[config.mk]
export PLATFORM = asap7
export DESIGN_NAME = iserdes_bitslip_ctrl
export DESIGN_NICKNAME = d
export VERILOG_FILES = /design/src/rtl/iserdes_bitslip_ctrl.sv
export SDC_FILE = /design/constraint.sdc
export NUM_CORES = 1
export LEC_CHECK = 0
export BUFFER_PORTS_ARGS = -buffer_cell BUFx2_ASAP7_75t_R
export CORE_ASPECT_RATIO = 0.75
export CORE_UTILIZATION = 35
export CORNER = WC
export DETAILED_ROUTE_END_ITERATION = 6
export GPL_ROUTABILITY_DRIVEN = 0
export GPL_TIMING_DRIVEN = 0
export SLEW_MARGIN = 20
export SYNTH_ARGS = -nofsm -noshare
export SYNTH_HDL_FRONTEND = slang
export SYNTH_SLANG_ARGS = --single-unit
[constraint.sdc]
# times in ps, capacitances in fF
create_clock -name divclk -period 430 [get_ports divclk]
set_input_delay 43 -clock divclk [delete_from_list [all_inputs] [get_ports divclk]]
set_output_delay 43 -clock divclk [all_outputs]
set_load 10 [all_outputs]
[src/rtl/iserdes_bitslip_ctrl.sv]
// Word-alignment trainer for one ISERDESE2 lane (1:8 DDR) in the divclk domain.
// Issues spaced BITSLIP pulses until q holds the training pattern, then reports locked or fail.
`timescale 1ns/1ps

module iserdes_bitslip_ctrl #(
  parameter int              DW            = 8,
  parameter logic [DW-1:0]   TRAIN_PATTERN = 8'hFA,
  parameter int              SETTLE_CYCLES = 3,
  parameter int              MATCH_COUNT   = 16,
  parameter int              MAX_SLIPS     = 8
) (
  input  logic                             divclk,
  input  logic                             reset,
  input  logic                             start,
  input  logic [DW-1:0]                    q,
  output logic                             bitslip,
  output logic                             busy,
  output logic                             locked,
  output logic                             fail,
  output logic [$clog2(MAX_SLIPS+1)-1:0]   slip_count
);

  localparam int SCW = $clog2(MAX_SLIPS + 1);
  localparam int MCW = $clog2(MATCH_COUNT + 1);
  localparam int STW = $clog2(SETTLE_CYCLES + 1);

  localparam logic [STW-1:0] SETTLE_LOAD = STW'(SETTLE_CYCLES);
  localparam logic [STW-1:0] SETTLE_ONE  = STW'(1);
  localparam logic [MCW-1:0] MATCH_LAST  = MCW'(MATCH_COUNT - 1);
  localparam logic [MCW-1:0] MATCH_ONE   = MCW'(1);
  localparam logic [SCW-1:0] SLIP_MAX    = SCW'(MAX_SLIPS);
  localparam logic [SCW-1:0] SLIP_ONE    = SCW'(1);

  typedef enum logic [2:0] {
    S_IDLE,
    S_SETTLE,
    S_CHECK,
    S_SLIP,
    S_LOCKED,
    S_FAIL
  } state_t;

  state_t           state, state_n;
  logic [STW-1:0]   settle_cnt, settle_n;
  logic [MCW-1:0]   match_cnt, match_n;
  logic [SCW-1:0]   slip_cnt, slip_n;

  // slip_cnt advances on entry to SLIP so it rises together with the bitslip pulse
  always_comb begin
    state_n  = state;
    settle_n = settle_cnt;
    match_n  = match_cnt;
    slip_n   = slip_cnt;
    case (state)
      S_IDLE, S_LOCKED, S_FAIL: begin
        if (start) begin
          state_n  = S_SETTLE;
          settle_n = SETTLE_LOAD;
          match_n  = '0;
          slip_n   = '0;
        end
      end
      S_SETTLE: begin
        if (settle_cnt <= SETTLE_ONE) begin
          state_n  = S_CHECK;
          settle_n = '0;
          match_n  = '0;
        end else begin
          settle_n = settle_cnt - SETTLE_ONE;
        end
      end
      S_CHECK: begin
        if (q == TRAIN_PATTERN) begin
          match_n = match_cnt + MATCH_ONE;
          if (match_cnt >= MATCH_LAST) state_n = S_LOCKED;
        end else if (slip_cnt < SLIP_MAX) begin
          state_n = S_SLIP;
          match_n = '0;
          slip_n  = slip_cnt + SLIP_ONE;
        end else begin
          state_n = S_FAIL;
        end
      end
      S_SLIP: begin
        state_n  = S_SETTLE;
        settle_n = SETTLE_LOAD;
      end
      default: state_n = S_IDLE;
    endcase
  end

  // Outputs are flopped from the next-state decode so they align with the state register
  always_ff @(posedge divclk) begin
    if (reset) begin
      state      <= S_IDLE;
      settle_cnt <= '0;
      match_cnt  <= '0;
      slip_cnt   <= '0;
      bitslip    <= 1'b0;
      busy       <= 1'b0;
      locked     <= 1'b0;
      fail       <= 1'b0;
    end else begin
      state      <= state_n;
      settle_cnt <= settle_n;
      match_cnt  <= match_n;
      slip_cnt   <= slip_n;
      bitslip    <= (state_n == S_SLIP);
      busy       <= (state_n == S_SETTLE) || (state_n == S_CHECK) || (state_n == S_SLIP);
      locked     <= (state_n == S_LOCKED);
      fail       <= (state_n == S_FAIL);
    end
  end

  assign slip_count = slip_cnt;

endmodule

==> results.sh, run 1 <==
export IMPL_n_fill_cell=217
export IMPL_cap_violations=0
export IMPL_timing_final_hold_violations=0
export IMPL_wl_per_cell_um=1.47
export IMPL_ir_worst_vdd_v=0.00154
export IMPL_cts_sinks=18
export IMPL_holdWs_ps=6.05
export IMPL_start_kind="register"
export IMPL_maxSlewViolCount=0
export IMPL_die_area_um2=73.2
export IMPL_fmax_ghz=2.42
export IMPL_fin_crit_sh=0.962
export IMPL_overflow=0
export IMPL_multi_input_area_um2=8.19
export IMPL_io_buffers=17
export IMPL_dpl_hpwl_um=204
export IMPL_finalWirelength_um=280
export IMPL_power_density_mw_per_mm2=5460
export IMPL_synthDistinctLibCells=30
export IMPL_finClkSkew_ps=5.52
export IMPL_diodes=0
export IMPL_period_needed_ps=413
export IMPL_clockRootBuffer="BUFx2"
export IMPL_ctsHtreeMaxLevel=1
export IMPL_cp_data_arrival_time_ps=460
export IMPL_die_y_um=7.66
export IMPL_setup_tns_ps=0
export IMPL_die_w_um=9.55
export IMPL_syn_num_nets=137
export IMPL_rrSetupSlack_ps=17
export IMPL_vias=1150
export IMPL_clock_latency_ps=67
export IMPL_final_util=0.446
export IMPL_synth_warnings=1
export IMPL_rows=20
export IMPL_grt_pass1_vias=1088
export IMPL_grt_max_degree=11
export IMPL_max_slew_margin=0.707
export IMPL_path_clk_slew_ps=51
export IMPL_synth_area_um2=15.0
export IMPL_ios=19
export IMPL_hold_depth=2
export IMPL_cts_buffers=3
export IMPL_r2r_cells=6
export IMPL_nNetsFinal=163
export IMPL_hold_class="primary input to register"
export IMPL_first_iter_violations=33
export IMPL_viasPerCell=6.02
export IMPL_grt_use_total=0.0494
export IMPL_drive_above_1_share=0.364
export IMPL_drc=0
export IMPL_required_ps=477
export IMPL_crit_path_end_kind="register"
export IMPL_criticalPathCategory="register to register"
export IMPL_cts_buffer_depth=2
export IMPL_cellLeakagePower_uw=0.222
export IMPL_rsz0062_at_grt="no"
export IMPL_area_growth_pct=20.7
export IMPL_coreArea_um2=40.5
export IMPL_yosysSeqAreaShare=0.351
export IMPL_drtAntennaViolNets=0
export IMPL_synthArstFlopShare=0
export IMPL_postSynthAreaPerCell_um2=0.119
export IMPL_drt_pass1_iter_count=2
export IMPL_setup_viol=0
export IMPL_regArea_um2=5.25
export IMPL_status="finished clean"
export IMPL_cts_tree="done"
export IMPL_start_util=0.369
export IMPL_tightest_slew_ps=93.8
export IMPL_netlist_instances=126
export IMPL_grt_pass1_wl_um=465
export IMPL_cp_max_fo=9
export IMPL_synth_seq_cells=18
export IMPL_synthFlopType="DFFHQNx1"
export IMPL_cts_resized=0
-- state kept, by name, summed over array words and instances (netlist names) --
register and flops:
slip_count 4, bitslip 1, busy 1, fail 1
match_cnt 5, settle_cnt 2, locked 1, state 3
-- worst max-delay path, stage by stage (launching register included) --
cell,delay (ps)
DFFHQNx1,115
INVx2,38
OR3x1,49
BUFx3,39
OR3x1,64
OA211x2,66
OAI21x1,20
-- repair_timing --
| item | 4_1_cts | 5_1_grt |
|---|---|---|
| setup endpoints to repair | 0 | 4 |
| hold buffers | 0 | 0 |
| hold endpoints to repair | 0 | 0 |
| setup buffers | 0 | 4 |
-- cell type report --
cell class,count,area share
Multi-Input combinational cell,80,0.453
Tap cell,40,0.0645
Buffer,6,0.0298
Inverter,22,0.0548
Clock buffer,4,0.0185
Timing Repair Buffer,21,0.0887
Sequential cell,18,0.290
-- worst paths after layout --
check	start	to
min	reset	state[2]
max	state[2]	match_cnt[4]
max reg2reg	state[2]	match_cnt[4]
min reg2reg	match_cnt[4]	match_cnt[4]
-- layer usage --
metal  track usage  vias to the layer above  wire, µm
M3          0.0875                       47       129
M6               0                        0         0
M4          0.0280                       12        24
M5          0.0167                        0        10
M7               0                        -         0
M1               -                      485         -
M2           0.112                      606       115
-- cell families after synthesis --
group,synth area share
and+or+nand+nor,0.311
AOI/OAI and AO/OA,0.237
buffers and inverters,0.102
DFF,0.351
-- stage by stage --
step | power, µW | instances | cell area, µm² | setup WS [ps]
2_1_floorplan | 72.4 | 126 | 15.0 | 29.0
3_3_place_gp | 76.8 | 183 | 17.4 | 11.2
3_5_place_dp | 76.9 | 183 | 17.4 | 5.35
4_1_cts | 97.0 | 187 | 17.7 | 0.816
5_1_grt | 102 | 191 | 18.1 | 2.67
6_report | 98.7 | 191 | 18.1 | 16.5
-- cells in the mapped netlist, types with 2 or more instances --
| library cell | count | area [µm²] |
|---|---|---|
| AND3x1 | 4 | 0.350 |
| OR4x1 | 6 | 0.612 |
| INVx2 | 2 | 0.117 |
| INVx1 | 20 | 0.875 |
| OR2x2 | 5 | 0.437 |
| AOI21x1 | 4 | 0.467 |
| BUFx2 | 3 | 0.219 |
| NAND2x1 | 5 | 0.437 |
| BUFx3 | 2 | 0.175 |
| DFFHQNx1 | 18 | 5.25 |
| NOR2x1 | 7 | 0.612 |
| AO21x1 | 7 | 0.612 |
| OR3x1 | 12 | 1.05 |
| OAI21x1 | 4 | 0.467 |
| OA211x2 | 8 | 0.933 |
| AND2x2 | 5 | 0.437 |
-- where the power goes --
part / leakage [µW] / total [µW] / switching (µW) / internal (µW)
Clock: 0.00471 / 21.3 / 12.4 / 8.91
Combinational: 0.170 / 32.3 / 16.7 / 15.4
Sequential: 0.0471 / 45.1 / 2.36 / 42.7
Total: 0.222 / 98.7 / 31.5 / 66.9
-- cells in the final DEF (no fill, tap or decap), types with 2 or more instances in the layout --
cell type | Yosys | final
AO21x1 | 7 | 7
OR3x1 | 12 | 12
AOI21x1 | 4 | 4
OR4x1 | 6 | 6
NAND2x1 | 5 | 5
OAI21x1 | 4 | 4
AND2x2 | 5 | 5
AND3x1 | 4 | 4
OA211x2 | 8 | 8
OR2x2 | 5 | 5
DFFHQNx1 | 18 | 18
INVx1 | 20 | 20
INVx2 | 2 | 2
BUFx6f | 1 | 2
BUFx2 | 3 | 26
BUFx3 | 2 | 2
NOR2x1 | 7 | 7
Note: power is estimated with default switching activity, not from simulation.
==> run 2: changes to the inputs <==
--- a/config.mk
+++ b/config.mk
@@ -6,7 +6,7 @@
 export NUM_CORES = 1
 export LEC_CHECK = 0
 export BUFFER_PORTS_ARGS = -buffer_cell BUFx2_ASAP7_75t_R
-export CORE_ASPECT_RATIO = 0.75
+export CORE_ASPECT_RATIO = 1.75
 export CORE_UTILIZATION = 35
 export CORNER = WC
 export DETAILED_ROUTE_END_ITERATION = 6
==> run 2 against run 1 <==
First-iteration DRC count fell by 76%. Sequential power hardly changed. Clock-buffer cell count is the same. Critical endpoint is now slip_count[1]. Largest power group unchanged.
==> results.sh, run 2 (synthesis gave the netlist of run 1 again) <==
export IMPL_hold_class="primary input to register"
export IMPL_finalWirelength_um=288
export IMPL_ios=19
export IMPL_cellLeakagePower_uw=0.220
export IMPL_criticalPathCategory="register to register"
export IMPL_viasPerCell=5.57
export IMPL_fin_total_pwr_uw=98.4
export IMPL_cts_sinks=18
export IMPL_start_kind="register"
export IMPL_dpl_hpwl_um=226
export IMPL_rows=31
export IMPL_maxSlewViolCount=0
export IMPL_regArea_um2=5.25
export IMPL_period_needed_ps=410
export IMPL_ir_worst_vdd_v=0.00172
export IMPL_grt_max_degree=11
export IMPL_n_fill_cell=233
export IMPL_start_util=0.364
export IMPL_fmax_ghz=2.44
export IMPL_setup_viol=0
export IMPL_holdWs_ps=7.13
export IMPL_cts_tree="done"
export IMPL_crit_path_end_kind="register"
export IMPL_drt_pass1_iter_count=2
export IMPL_max_flop_register="match_cnt"
export IMPL_first_iter_violations=8
export IMPL_setup_tns_ps=0
export IMPL_cp_data_arrival_time_ps=457
export IMPL_fin_crit_sh=0.953
export IMPL_diodes=0
export IMPL_io_buffers=17
export IMPL_cts_buffers=3
export IMPL_nNetsFinal=164
export IMPL_multi_input_area_um2=8.19
export IMPL_tightest_slew_ps=96.2
export IMPL_clockRootBuffer="BUFx2"
export IMPL_max_slew_margin=0.699
export IMPL_finClkSkew_ps=6.29
export IMPL_drive_above_1_share=0.368
export IMPL_die_y_um=10.7
export IMPL_dp_cells=205
export IMPL_final_util=0.455
export IMPL_die_w_um=6.94
export IMPL_largest_reg_flops=5
export IMPL_fin_cells=214
export IMPL_cp_max_fo=6
export IMPL_drc=0
export IMPL_die_area_um2=74.0
export IMPL_rsz0062_at_grt="no"
export IMPL_required_ps=478
export IMPL_power_density_mw_per_mm2=5260
export IMPL_cap_violations=0
export IMPL_path_clk_slew_ps=49
export IMPL_overflow=0
export IMPL_timing_final_hold_violations=0
export IMPL_cts_buffer_depth=2
export IMPL_status="finished clean"
export IMPL_ctsHtreeMaxLevel=1
export IMPL_grt_pass1_vias=1188
export IMPL_clock_latency_ps=68
export IMPL_layout_commonest_cell="BUFx2"
export IMPL_hold_buffers=0
export IMPL_area_growth_pct=25.0
export IMPL_vias=1193
export IMPL_wl_per_cell_um=1.35
export IMPL_grt_pass1_wl_um=465
export IMPL_grt_use_total=0.0489
export IMPL_drtAntennaViolNets=0
export IMPL_final_cell_mix="BUFx2, INVx1, DFFHQNx1"
export IMPL_coreArea_um2=41.1
run 2: cell count changes in the layout (fill, tap and decap cells not counted):
cell / change
BUFx2: +2
BUFx6f: -1
run 2: worst paths after layout:
check	cells past startpoint	end	startpoint	slack, ps
setup reg to reg	6	slip_count[1]	state[1]	20
setup / recovery	6	slip_count[1]	state[1]	20
hold reg to reg	2	match_cnt[4]	match_cnt[4]	108
hold / removal	2	state[2]	reset	7
run 2: metrics by stage:
stage	setup slack, ps	cell area, µm²
finish	20.2	18.7
global route	7.83	18.7
CTS	6.65	18.4
detailed placement	5.30	18.0
global placement	8.31	18.0
floorplan	29.0	15.0
run 2: critical path, stage by stage, from the launching register on:
cell,delay [ps]
DFFHQNx1,101
BUFx2,50
OR4x1,59
AO32x1,46
BUFx3,37
OR5x1,80
OAI21x1,16
run 2: power by group:
| group | switching (µW) | internal [µW] |
|---|---|---|
| clock network | 12.4 | 8.91 |
| logic | 16.9 | 15.2 |
| registers | 2.17 | 42.7 |
| total | 31.4 | 66.8 |
run 2: layout make-up:
type                    instances  share of cell area
inverters                      22              0.0530
well taps                      62              0.0966
flip-flops and latches         18               0.280
repair buffers                 22              0.0857
plain buffers                   6              0.0288
multi-input cells              80               0.438
clock buffers                   4              0.0179
run 2: metal layers:
layer  part of all wire  wire length [µm]  up-vias  track usage
M6                    0                 0        0            0
M3                 0.56               162       56        0.114
M7                    0                 0        -            0
M1                    -                 -      487            -
M4                0.049                14       21       0.0111
M5                0.073                21        0       0.0288
M2                 0.31                89      629       0.0818
run 2: repair_timing:
action / 4_1_cts / 5_1_grt
setup buffers: 1 / 4
endpoints found under the setup margin: 1 / 4
hold endpoints to repair: 0 / 0
resized for setup: 0 / 0
